===== src/rtl/stump_sequencer.sv =====
// Control sequencer for the STUMP processor: FETCH / EXECUTE / MEMORY / HALT with combinational decode.
// Optional macro STUMP_WAITSTATE_EN makes FETCH and MEMORY wait on mem_ready; without it both take one cycle.
module stump_sequencer #(
  parameter int DATA_WIDTH = 16,
  parameter int CNT_WIDTH  = 16
) (
  input  logic                  clk,
  input  logic                  rst,
  input  logic [DATA_WIDTH-1:0] mem_rdata,
  input  logic                  mem_ready,
  input  logic [3:0]            cc,
  input  logic                  halt_req,
  output logic [1:0]            state,
  output logic                  fetch,
  output logic                  execute,
  output logic                  memory,
  output logic [15:0]           ir,
  output logic                  ext_op,
  output logic                  reg_write,
  output logic                  opB_mux_sel,
  output logic                  cc_en,
  output logic                  mem_ren,
  output logic                  mem_wen,
  output logic [2:0]            dest,
  output logic [2:0]            srcA,
  output logic [2:0]            srcB,
  output logic [2:0]            alu_func,
  output logic [1:0]            shift_op,
  output logic                  branch_taken,
  output logic [CNT_WIDTH-1:0]  retired
);

  typedef enum logic [1:0] {
    S_FETCH = 2'b00,
    S_EXEC  = 2'b01,
    S_MEM   = 2'b10,
    S_HALT  = 2'b11
  } state_t;

  state_t                state_q, state_d;
  logic [15:0]           ir_q, ir_d;
  logic [CNT_WIDTH-1:0]  retired_q, retired_d;
  logic                  ready;
  logic                  done;
  logic                  cond_true;
  logic                  is_ldst, is_bcc;
  logic                  flag_n, flag_z, flag_v, flag_c;

`ifdef STUMP_WAITSTATE_EN
  assign ready = mem_ready;
`else
  logic unused_mem_ready;
  assign unused_mem_ready = mem_ready;
  assign ready = 1'b1;
`endif

  // Only bits [15:0] carry the instruction; wider buses are tolerated.
  logic unused_rdata;
  assign unused_rdata = ^mem_rdata;

  assign {flag_n, flag_z, flag_v, flag_c} = cc;
  assign is_ldst = (ir_q[15:13] == 3'b110);
  assign is_bcc  = (ir_q[15:13] == 3'b111);

  always_comb begin
    cond_true = 1'b0;
    case (ir_q[11:8])
      4'd0:  cond_true = 1'b1;
      4'd1:  cond_true = 1'b0;
      4'd2:  cond_true = ~(flag_c | flag_z);
      4'd3:  cond_true = flag_c | flag_z;
      4'd4:  cond_true = ~flag_c;
      4'd5:  cond_true = flag_c;
      4'd6:  cond_true = ~flag_z;
      4'd7:  cond_true = flag_z;
      4'd8:  cond_true = ~flag_v;
      4'd9:  cond_true = flag_v;
      4'd10: cond_true = ~flag_n;
      4'd11: cond_true = flag_n;
      4'd12: cond_true = flag_n ~^ flag_v;
      4'd13: cond_true = flag_n ^ flag_v;
      4'd14: cond_true = ~((flag_n ^ flag_v) | flag_z);
      default: cond_true = (flag_n ^ flag_v) | flag_z;
    endcase
  end

  always_ff @(posedge clk) begin
    if (rst) begin
      state_q   <= S_FETCH;
      ir_q      <= 16'h0000;
      retired_q <= '0;
    end else begin
      state_q   <= state_d;
      ir_q      <= ir_d;
      retired_q <= retired_d;
    end
  end

  // done marks instruction completion; halt_req is only looked at there or in HALT.
  always_comb begin
    state_d   = state_q;
    ir_d      = ir_q;
    retired_d = retired_q;
    done      = 1'b0;
    case (state_q)
      S_FETCH: begin
        if (ready) begin
          ir_d    = mem_rdata[15:0];
          state_d = S_EXEC;
        end
      end
      S_EXEC: begin
        if (is_ldst) state_d = S_MEM;
        else         done    = 1'b1;
      end
      S_MEM: begin
        if (ready) done = 1'b1;
      end
      default: begin
        if (!halt_req) state_d = S_FETCH;
      end
    endcase
    if (done) begin
      retired_d = retired_q + CNT_WIDTH'(1);
      state_d   = halt_req ? S_HALT : S_FETCH;
    end
  end

  always_comb begin
    ext_op       = 1'b0;
    reg_write    = 1'b0;
    opB_mux_sel  = 1'b0;
    cc_en        = 1'b0;
    mem_ren      = 1'b0;
    mem_wen      = 1'b0;
    dest         = 3'd0;
    srcA         = 3'd0;
    srcB         = 3'd0;
    alu_func     = 3'd0;
    shift_op     = 2'd0;
    branch_taken = 1'b0;
    case (state_q)
      S_FETCH: begin
        mem_ren   = 1'b1;
        reg_write = ready;
        dest      = 3'd7;
        srcA      = 3'd7;
      end
      S_EXEC: begin
        if (is_bcc) begin
          branch_taken = cond_true;
          ext_op       = 1'b1;
          dest         = 3'd7;
          srcA         = 3'd7;
          alu_func     = 3'b111;
          reg_write    = cond_true;
        end else if (is_ldst) begin
          alu_func    = 3'b110;
          opB_mux_sel = ir_q[12];
          srcA        = ir_q[7:5];
          srcB        = ir_q[4:2];
        end else begin
          reg_write = 1'b1;
          dest      = ir_q[10:8];
          srcA      = ir_q[7:5];
          alu_func  = ir_q[15:13];
          cc_en     = ir_q[11];
          if (ir_q[12]) begin
            opB_mux_sel = 1'b1;
          end else begin
            srcB     = ir_q[4:2];
            shift_op = ir_q[1:0];
          end
        end
      end
      S_MEM: begin
        mem_ren   = ~ir_q[11];
        mem_wen   = ir_q[11];
        reg_write = ~ir_q[11] & ready;
        dest      = ir_q[10:8];
        if (ir_q[11]) srcA = ir_q[10:8];
      end
      default: ;
    endcase
  end

  assign state   = state_q;
  assign fetch   = (state_q == S_FETCH);
  assign execute = (state_q == S_EXEC);
  assign memory  = (state_q == S_MEM);
  assign ir      = ir_q;
  assign retired = retired_q;

endmodule


===== config.mk =====
export PLATFORM = ihp-sg13g2
export DESIGN_NAME = stump_sequencer
export DESIGN_NICKNAME = d
export VERILOG_FILES = /design/src/rtl/stump_sequencer.sv
export SDC_FILE = /design/constraint.sdc
export NUM_CORES = 1
export LEC_CHECK = 0
export ABC_AREA = 1
export ABC_CLOCK_PERIOD_IN_PS = 3200
export BUFFER_PORTS_ARGS = -buffer_cell sg13g2_buf_2
export CAP_MARGIN = 15
export CORE_UTILIZATION = 53
export DETAILED_ROUTE_END_ITERATION = 8
export PLACE_DENSITY_LB_ADDON = 0.1
export SYNTH_ARGS = -nofsm -noshare
export SYNTH_HDL_FRONTEND = slang
export SYNTH_SLANG_ARGS = --single-unit

===== constraint.sdc =====
create_clock -name clk -period 3.2 [get_ports clk]
set_input_delay 0 -clock clk [delete_from_list [all_inputs] [get_ports clk]]
set_output_delay 0 -clock clk [all_outputs]
set_load 0.02 [all_outputs]

After elaboration in Yosys (flattened, before gate mapping)
Index checks and enable logic that the tools add are counted.
Operators by class
  add/sub/neg operators: 1
  multipliers: 0
  divide/modulo/power cells: 0
  order comparisons: 0
  eq/ne operators: 21
  shift-type cells: 0
  mux-type cells: 40
  bitwise operators: 11
  reductions and logical operators: 3
Operators by type and width (number)
  3-bit 2-to-1 mux: 11
  4-bit equality test, second input constant: 7
  3-bit one-hot mux with 3 select lines: 2
  16-bit by 1-bit adder with 16-bit output, second input constant: 1
  4-bit by 3-bit equality test with 1-bit output, second input constant: 4
  2-bit 2-to-1 mux: 8
  1-bit one-hot mux with 15 select lines: 1
  1-bit 2-to-1 mux: 14
  4-bit by 2-bit equality test with 1-bit output, second input constant: 2
  1-bit inverter: 7
  3-bit equality test, second input constant: 2
  2-bit one-hot mux with 3 select lines: 1
  4-bit by 1-bit equality test with 1-bit output, second input constant: 1
  4-bit zero test: 1
  4-bit by 1-bit inequality test with 1-bit output, second input constant: 1
  1-bit one-hot mux with 2 select lines: 2
  3-bit by 1-bit inequality test with 1-bit output, second input constant: 1
  1-bit one-hot mux with 3 select lines: 1
  3-bit AND reduction: 1
  2-bit by 1-bit equality test with 1-bit output, second input constant: 1
  2-bit equality test, second input constant: 1
  2-bit zero test: 1
  2-bit by 1-bit inequality test with 1-bit output, second input constant: 1
  1-bit bitwise OR: 2
  other kinds (2): 2
Word-level totals
  register bits after elaboration: 34
  bits in latches: 0
  memory bits (writable): 0
  ROM bits: 0
  input bits: 24
  output and inout bits: 58
  word-level logic and storage cells: 79
  memories kept: 0

Longest topological paths before layout
Gate-level depths: netlist (run 1).
  word-level depth: 6
  mapped depth: 12

Worst setup path after synthesis (run 1)
Ideal clock, no wire load.
  path kind: reg-to-reg
  from: reg state_q[0] (netlist: state[0])
  to: reg retired_q[14] (netlist: retired[14])
  arrival: 1.399 ns
  path slack: 1.683 ns
  cell stages (with the launch flop): 12
  period minus slack after synthesis: 1.517 ns
  cells stage by stage: dfrbpq_1 inv_4 nor2_2 nand2_2 nand2_2 nand4_1 nor3_2 nand3_1 nor3_2 and2_1 nor2_1 nor2_2
On the way
  word-level cells in the longest chain between the ends: 2
  elaborated cells between the ends (all ways): 3
  those cells by class: eq/ne: 2; mux: 1
RTL lines
  start: declaration: RTL line 40  | state_t state_q, state_d;
  start signal: assignment: RTL line 93  | state_q <= state_d;
  2-bit by 1-bit equality test with 1-bit output
  net execute: RTL line 15  | output logic execute,
  1-bit one-hot mux with 2 select lines: RTL line 105  | case (state_q)
  end signal: assignment: RTL line 95  | retired_q <= retired_d;
  end: declaration: RTL line 42  | logic [CNT_WIDTH-1:0] retired_q, retired_d;
The timed path passes the listed nets, and every way through them passes these cells.
A chain may end at the register's enable or synchronous reset.

Worst setup path after layout (run 1)
  from: reg ir_q[13] (netlist: ir[13])
  to: reg retired_q[14] (netlist: retired[14])
On the way
  word-level cells in the longest chain between the ends: 3
RTL lines
  start: declaration: RTL line 41  | logic [15:0] ir_q, ir_d;
  start signal: assignment: RTL line 94  | ir_q <= ir_d;
  3-bit equality test: RTL line 62  | assign is_ldst = (ir_q[15:13] == 3'b110);
  1-bit 2-to-1 mux: RTL line 113  | if (is_ldst) state_d = S_MEM;
  1-bit one-hot mux with 2 select lines: RTL line 105
No other way between the ends.

==> results.py, run 1 <==
metrics = {
    "status": {
        "status": "completed",
    },
    "yosys": {
        "syn_area_per_cell_um2": 13.9,
        "ys_seq_elements": 34,
        "ys_types": 25,
        "yosysSeqAreaShare_pct": 50.6,
        "syn_area_mm2": 0.00329,
        "ys_warn_count": 1,
        "synthCells": 237,
    },
    "critical_path": {
        "end_kind": "register",
        "worstReg2RegStart": "ir[13]",
        "reg2reg_slack_ns": 1.65,
        "path_max_fanout": 5,
        "arrival_ns": 1.66,
        "r2r_cells": 11,
        "crit_path_start_kind": "register",
        "r2r-end": "retired[14]",
        "setup.worst_path.class": "reg -> reg",
        "required_ns": 3.31,
    },
    "routing": {
        "ant_nets": 0,
        "drc_errors": 0,
        "metal3WireLength_mm": 3.23,
        "totalWireLength_mm": 7.89,
        "num_vias": 1949,
        "wl_metal2_mm": 4.43,
        "drtPass1Iterations": 4,
        "metal4_length_um": 234,
        "first_iter_violations": 82,
        "viasPerCell": 5.04,
        "routedWlPerCell_um": 20.4,
    },
    "clock_tree": {
        "cts_root_buf": "buf_4",
        "clockBufferDepth": 2,
        "cts.clk_slew.worst_paths_ns": 0.04,
        "cts_buffers": 9,
        "cts.sinks": 34,
        "h-tree-depth": 3,
        "cts_tree": "built",
        "postCtsResizedCells": 0,
        "clk_latency_ns": 0.22,
    },
    "global_route": {
        "grt_use_metal2_pct": 24.0,
        "grt_usage_pct": 8.96,
        "grt_max_degree": 9,
        "busiest_layer": "Metal2",
        "antenna_found_initial": 0,
        "use_metal3_pct": 13.0,
        "use_metal4_pct": 0.150,
        "grt_pass1_vias": 1974,
        "grt_first_pass_wirelength_mm": 12.6,
        "grt_overflow": 0,
    },
    "worst_hold_path": {
        "hold_end": "retired[6]",
        "hold_depth": 3,
        "min_path_type": "in -> reg",
        "hold_start": "rst",
    },
    "sta": {
        "drv_slew": 0,
        "max_freq_mhz": 644,
        "setup_viol": 0,
        "finClkSkew_ns": 0.00409,
        "slew-limit-headroom_pct": 87.3,
        "setup_tns_ns": 0,
        "worst_pin_slew_ns": 0.317,
        "drv_fanout": 0,
        "period_needed_ns": 1.55,
        "report.final.hold_viol_count": 0,
        "fin_crit_sh_pct": 48.5,
        "hold_slack_ns": 0.300,
        "rsz0062_at_grt": "false",
    },
    "pwr": {
        "leakagePower_nw": 102,
        "p_per_area_mw_per_mm2": 207,
        "total_power_w": 0.000986,
        "peakVddDrop_uv": 3970,
    },
    "floorplanning": {
        "initial_core_util_pct": 55.6,
        "die_w_um": 114,
        "rows": 20,
        "dieArea_mm2": 0.0130,
        "die_h_um": 114,
        "pin_count": 82,
        "coreArea_mm2": 0.00591,
        "taps": 0,
    },
    "place": {
        "portBuffers": 80,
        "globalplace.congestion": 0.520,
        "placed_area_mm2": 0.00428,
        "hpwl_mm": 6.29,
    },
    "layout": {
        "drive_gt1_share_pct": 25.3,
        "insertedDiodeCount": 0,
        "final_util_pct": 80.3,
        "fin_area_mm2": 0.00475,
        "area_growth_pct": 44.4,
        "final_nets": 407,
    },
    "job": {
        "cap_violations": 0,
    },
}
-- cell usage in the layout (no fill, tap or decap), types with 2 or more instances in the layout --
master	count
nand2_2	3
nand3_1	11
nor2_1	29
tiehi	34
nor2b_1	7
buf_4	9
buf_1	9
nor3_1	19
dfrbpq_1	34
o21ai_1	20
inv_1	50
nand2_1	26
nand4_1	2
buf_2	80
dlygate4sd3_1	19
nor3_2	2
nor2_2	2
a21oi_1	21
-- registers in the layout (all words and copies together) (netlist names) --
signal,cells
retired,16
state,2
ir,16
-- worst max-delay path: stages, from the launching register on --
cell and delay (ns):
dfrbpq_1 0.19, inv_1 0.07, nand3_1 0.10, nand2_2 0.06
nand2_2 0.05, nand4_1 0.21, nor3_2 0.16, nand3_1 0.18
nor3_2 0.18, and2_1 0.15, nor2_1 0.05, nor2_2 0.04
-- repair_timing --
action / CTS / global route
hold buffers: 19 / 0
endpoints found under the hold margin: 19 / 0
setup buffers: 0 / 0
-- metal layers --
metal   part of all wire [%]  vias up
Metal1                     -     1051
Metal2                    56      856
Metal3                    41       42
Metal4                   3.0        0
Metal5                     0        -
-- worst max path at each step --
| stage | start | end |
|---|---|---|
| after floorplan | state[0] | retired[14] |
| after global placement | ir[13] | retired[14] |
| after detailed placement | ir[13] | retired[14] |
| after CTS | ir[13] | retired[14] |
| after global routing | ir[13] | retired[14] |
| final | ir[13] | retired[14] |
-- through the flow --
step | std cells | setup WS (ns)
6_report | 387 | 1.65
5_1_grt | 387 | 1.45
4_1_cts | 387 | 1.64
3_5_place_dp | 353 | 1.66
3_3_place_gp | 353 | 1.73
2_1_floorplan | 270 | 1.68
-- final cells by class --
type                    instances  area (um^2)
multi-input cells             151         1320
flip-flops and latches         34         1670
repair buffers                108         1100
fillers                       279         1160
clock buffers                   9          131
tie cells                      34          247
clock inverters                 6         32.7
inverters                      45          250
-- cells in the mapped netlist --
master	number	area (um^2)
inv_1	44	240
dfrbpq_1	34	1670
nor2_1	29	210
nand2_1	26	189
a21oi_1	21	191
o21ai_1	20	181
nor3_1	19	172
nand3_1	11	99.8
nor2b_1	7	63.5
buf_1	6	43.5
nand2_2	3	32.7
nand4_1	2	21.8
nor2_2	2	21.8
nor3_2	2	32.7
a21o_1	1	12.7
a221oi_1	1	14.5
a22oi_1	1	10.8
and2_1	1	9.07
and3_1	1	12.7
inv_4	1	10.9
nand2b_1	1	9.07
nand2b_2	1	14.5
nor4_1	1	10.9
or4_1	1	14.5
tiehi	1	7.26
-- cell families (layout without fill, tap and decap cells) --
| logic type | count (synthesis) | after routing | synth area share (%) |
|---|---|---|---|
| AND/OR/NAND/NOR | 107 | 107 | 27.8 |
| buffers and inverters | 51 | 168 | 8.93 |
| AO/OA/AOI/OAI | 44 | 44 | 12.5 |
| flip-flops | 34 | 34 | 50.6 |
| other | 1 | 34 | 0.221 |
-- where the power goes --
group          switching [W]  internal, W  total [W]
clock               0.000105     0.000109   0.000213
combinational      0.0000920    0.0000640   0.000156
sequential         0.0000153     0.000601   0.000617
total               0.000212     0.000774   0.000986
Power figures use the tool's default switching activity.
==> run 2: changes to the inputs <==
- ABC_CLOCK_PERIOD_IN_PS: 3200 -> 1600
- CORE_UTILIZATION: 53 -> 49
- clock period: 3.2 -> 1.6 ns (I/O delays scaled with it)
==> run 2 against run 1 <==
Sequential cell count unchanged. Register-to-register slack worse by 1.5 ns. Sequential power up 99%. Routed wire length up 1.6%. Final cell count up 2.3%. Critical path type unchanged.
==> results.py, run 2 (synthesis gave the netlist of run 1 again) <==
metrics = {
    "worst_hold_path": {
        "hold_start": "ir[1]",
        "hold_depth": 2,
        "min_path_type": "reg -> reg",
    },
    "floorplanning": {
        "coreArea_mm2": 0.00648,
        "rows": 21,
        "dieArea_mm2": 0.0137,
        "die_w_um": 117,
        "die_h_um": 117,
        "pin_count": 82,
        "taps": 0,
        "initial_core_util_pct": 50.8,
    },
    "clock_tree": {
        "cts.sinks": 34,
        "h-tree-depth": 3,
        "cts.clk_slew.worst_paths_ns": 0.04,
        "cts_root_buf": "buf_4",
        "clockBufferDepth": 2,
        "cts_buffers": 9,
        "clk_latency_ns": 0.22,
        "cts_tree": "built",
    },
    "sta": {
        "max_freq_mhz": 682,
        "report.final.hold_viol_count": 0,
        "rsz0062_at_grt": "false",
        "drv_fanout": 0,
        "fin_crit_sh_pct": 91.6,
        "setup_tns_ns": 0,
        "slew-limit-headroom_pct": 90.8,
        "worst_pin_slew_ns": 0.230,
        "period_needed_ns": 1.47,
        "setup_viol": 0,
        "drv_slew": 0,
        "finClkSkew_ns": 0.00550,
    },
    "critical_path": {
        "r2r_cells": 10,
        "required_ns": 1.70,
        "crit_path_start_kind": "register",
        "cp_slowest_cell": "dfrbpq_1",
        "worstReg2RegStart": "retired[3]",
        "cp-startpoint": "retired[3]",
        "arrival_ns": 1.57,
        "setup.worst_path.class": "reg -> reg",
        "end_kind": "register",
        "cp_slowest_stage_delay_ns": 0.21,
        "worstPathCellList": "nand3_1, nor2_1, nand4_1, buf_2, nor3_2, nand3_1, nor3_2, and2_1, nor2_1, nor2_2",
        "path_max_fanout": 5,
    },
    "place": {
        "globalplace.congestion": 0.511,
        "hpwl_mm": 6.20,
        "portBuffers": 80,
    },
    "global_route": {
        "grt_first_pass_wirelength_mm": 12.5,
        "grt_overflow": 0,
        "grt_max_degree": 9,
        "grt_usage_pct": 8.17,
        "antenna_found_initial": 0,
        "grt_pass1_vias": 2025,
    },
    "layout": {
        "final_nets": 416,
        "fillers": 325,
        "multiInputGateArea_mm2": 0.00132,
        "final_common_cell": "buf_2",
        "layout_common_cells": "81 x buf_2, 49 x inv_1, 34 x tiehi, 32 x dfrbpq_1, 29 x nor2_1",
        "regArea_mm2": 0.00167,
        "drive_gt1_share_pct": 25.8,
        "area_growth_pct": 46.6,
        "insertedDiodeCount": 0,
        "final_util_pct": 74.5,
    },
    "routing": {
        "drc_errors": 0,
        "ant_nets": 0,
        "first_iter_violations": 101,
        "totalWireLength_mm": 8.02,
        "viasPerCell": 5.02,
        "drtPass1Iterations": 4,
        "routedWlPerCell_um": 20.2,
        "num_vias": 1987,
    },
    "pwr": {
        "peakVddDrop_uv": 5140,
        "total_power_w": 0.00198,
        "p_per_area_mw_per_mm2": 409,
        "leakagePower_nw": 128,
    },
    "job": {
        "cap_violations": 0,
    },
    "status": {
        "status": "completed",
    },
}
## run 2: changes by cell type in the layout (fill, tap and decap cells not counted)
cell | before | now
dfrbpq_1 | 34 | 32
dfrbpq_2 | 0 | 2
buf_2 | 80 | 81
inv_1 | 50 | 49
inv_2 | 0 | 1
buf_1 | 9 | 17
## run 2: timing repair
action,4_1_cts,5_1_grt
gates resized for setup,0,3
setup buffers,0,7
hold buffers,18,1
endpoints found under the setup margin,0,3
hold endpoints to repair,19,1
## run 2: power by group
group | total, W | internal, W | switching, W
Combinational | 0.000317 | 0.000130 | 0.000187
Sequential | 0.00123 | 0.00120 | 0.0000291
Clock | 0.000425 | 0.000217 | 0.000208
Total | 0.00198 | 0.00155 | 0.000424
## run 2: final cells by class
| type | instances | area share (%) |
|---|---|---|
| inverter | 45 | 5.23 |
| tie | 34 | 5.11 |
| clock inverter | 6 | 0.677 |
| multi-input combinational | 151 | 27.5 |
| clock buffer | 9 | 2.71 |
| sequential | 34 | 34.6 |
| timing repair buffer | 117 | 24.2 |
## run 2: critical path, delay by kind of cell, from the launching register on
| family | cells | cell delay, ns |
|---|---|---|
| buffers and inverters | 1 | 0.11 |
| flip-flops | 1 | 0.21 |
| AND/OR/NAND/NOR | 9 | 1.03 |
## run 2: final timing paths
| kind | slack (ns) | endpoint |
|---|---|---|
| worst min register to register | 0.31 | ir[1] |
| worst max-delay path | 0.13 | retired[14] |
| worst min-delay path | 0.31 | ir[1] |
| worst max register to register | 0.13 | retired[14] |
## run 2: per-stage QoR
step	hold slack (ns)	setup slack [ns]	area, um^2	std cells
after detailed placement	0.168	0.0892	4290	355
final	0.312	0.134	4820	396
after global placement	0.163	0.154	4290	355
after global routing	0.308	0.00379	4820	396
after CTS	0.000116	0.0744	4750	388
after floorplan	0.0972	0.0826	3530	270
## run 2: metal layers
layer	wire (um)	GRT usage, %
Metal5	0	0
Metal4	277	0
Metal3	3340	12.1
Metal2	4400	21.9
==> run 3: changes to the inputs <==
- CORE_MARGIN: default -> 20
- PLACE_DENSITY: default -> 0.91
- PLACE_DENSITY_LB_ADDON: 0.1 -> default
==> run 3 against run 2 <==
Final cell count is 0.76% lower. Routed wire length increased by 10%. Sequential share of layout area increased by 0.20 points. Critical path type unchanged. Largest cell class unchanged.
==> results.py, run 3 (synthesis gave the netlist of run 1 again) <==
metrics = {
    "status": {
        "status": "completed",
    },
    "critical_path": {
        "path_max_fanout": 5,
        "setup.worst_path.class": "reg -> reg",
        "worstPathCellList": "inv_1, nand3_1, nand2_2, nand2_2, nand4_1, nor3_2, nand3_1, nor3_2, and2_1, nor2_1, nor2_2",
        "reg2reg_slack_ns": 0.09,
        "cp_slowest_cell": "nor3_2",
        "critPathBufInv": 1,
        "critical_path.top_delay_family": "simple AND/OR/NAND/NOR gates",
        "crit_path_start_kind": "register",
        "r2r-end": "retired[14]",
        "end_kind": "register",
        "r2r_cells": 11,
        "cp_slowest_stage_delay_ns": 0.20,
        "worstReg2RegStart": "ir[13]",
        "arrival_ns": 1.62,
        "required_ns": 1.71,
    },
    "routing": {
        "drtPass1Iterations": 4,
        "drc_errors": 0,
        "num_vias": 2052,
        "first_iter_violations": 159,
        "totalWireLength_mm": 8.85,
        "viasPerCell": 5.22,
        "routedWlPerCell_um": 22.5,
        "ant_nets": 0,
    },
    "sta": {
        "drv_fanout": 0,
        "slew-limit-headroom_pct": 89.4,
        "max_freq_mhz": 662,
        "period_needed_ns": 1.51,
        "finClkSkew_ns": 0.00515,
        "setup_viol": 0,
        "fin_crit_sh_pct": 94.5,
        "report.final.hold_viol_count": 0,
        "setup_tns_ns": 0,
        "setup_slack_ns": 0.0887,
        "drv_slew": 0,
        "worst_pin_slew_ns": 0.265,
    },
    "place": {
        "place_ws_ns": 0.105,
        "hpwl_mm": 6.55,
        "globalplace.congestion": 0.510,
        "portBuffers": 80,
        "placed_cells": 354,
    },
    "clock_tree": {
        "clk_latency_ns": 0.22,
        "cts_root_buf": "buf_4",
        "h-tree-depth": 3,
        "clockBufferDepth": 2,
        "cts.sinks": 34,
        "cts.clk_slew.worst_paths_ns": 0.04,
        "cts_tree": "built",
        "cts_buffers": 9,
    },
    "global_route": {
        "grt_max_degree": 9,
        "antenna_found_initial": 0,
        "grt_overflow": 0,
        "grt_first_pass_wirelength_mm": 13.1,
        "grt_pass1_vias": 1937,
        "grt_usage_pct": 8.38,
    },
    "layout": {
        "final_common_cell": "buf_2",
        "area_growth_pct": 45.4,
        "layout_common_cells": "80 x buf_2, 50 x inv_1, 34 x dfrbpq_1, 34 x tiehi, 29 x nor2_1",
        "drive_gt1_share_pct": 24.9,
        "final_nets": 413,
        "fillers": 282,
        "final_util_pct": 77.6,
        "fin_cells": 393,
        "insertedDiodeCount": 0,
    },
    "floorplanning": {
        "initial_core_util_pct": 53.4,
        "die_w_um": 122,
        "coreArea_mm2": 0.00617,
        "pin_count": 82,
        "rows": 20,
        "taps": 0,
        "dieArea_mm2": 0.0149,
        "die_h_um": 122,
    },
    "worst_hold_path": {
        "hold_start": "mem_rdata[11]",
        "min_path_type": "in -> reg",
        "hold_depth": 3,
        "hold_end": "ir[11]",
    },
    "job": {
        "cap_violations": 0,
    },
    "pwr": {
        "peakVddDrop_uv": 11100,
        "p_per_area_mw_per_mm2": 413,
        "leakagePower_nw": 117,
    },
}
-- run 3: metal layers --
| layer | vias to the layer above | routed length, um | GRT usage [%] |
|---|---|---|---|
| Metal2 | 912 | 4990 | 24.2 |
| Metal4 | 2 | 640 | 0.651 |
| Metal1 | 1061 | - | - |
| Metal3 | 77 | 3210 | 10.5 |
| Metal5 | - | 4 | 0 |
-- run 3: repair_timing --
item	4_1_cts	5_1_grt
endpoints found under the hold margin	18	0
setup endpoints to repair	0	3
hold buffers	18	0
setup buffers	0	6
gates resized for setup	0	0
-- run 3: cell type report --
class                   count  area [um^2]  share of cell area [%]
multi-input cells         151         1320                    27.7
flip-flops and latches     34         1670                    34.8
clock inverters             6         32.7                   0.682
clock buffers               9          131                    2.73
tie cells                  34          247                    5.16
inverters                  45          250                    5.23
repair buffers            114         1140                    23.7
-- run 3: report_power, final --
group	internal, W	total (W)	switching, W
logic	0.000129	0.000324	0.000196
registers	0.00120	0.00123	0.0000300
clock network	0.000217	0.000417	0.000200
-- run 3: per-stage QoR --
step	instance area, um^2	total power (W)	hold slack (ns)
2_1_floorplan	3530	0.00140	0.0972
3_3_place_gp	4290	0.00152	0.163
3_5_place_dp	4290	0.00153	0.167
4_1_cts	4740	0.00198	0.00685
5_1_grt	4790	0.00206	0.0153
6_report	4790	0.00197	0.0248
-- run 3: worst max-delay path by stage --
stage                        start          end  slack, ns  depth (start not counted)
after floorplan           state[0]  retired[14]       0.08                         11
after global placement      ir[13]  retired[14]       0.16                         11
after CTS                   ir[13]  retired[14]       0.09                         11
after global routing        ir[13]  retired[15]      -0.05                         11
final                       ir[13]  retired[14]       0.09                         11
after detailed placement    ir[13]  retired[14]       0.10                         11
-- run 3: tightest hold or removal path, stage by stage --
cell     delay, ns
buf_2         0.05
o21ai_1       0.07
a21oi_1       0.05
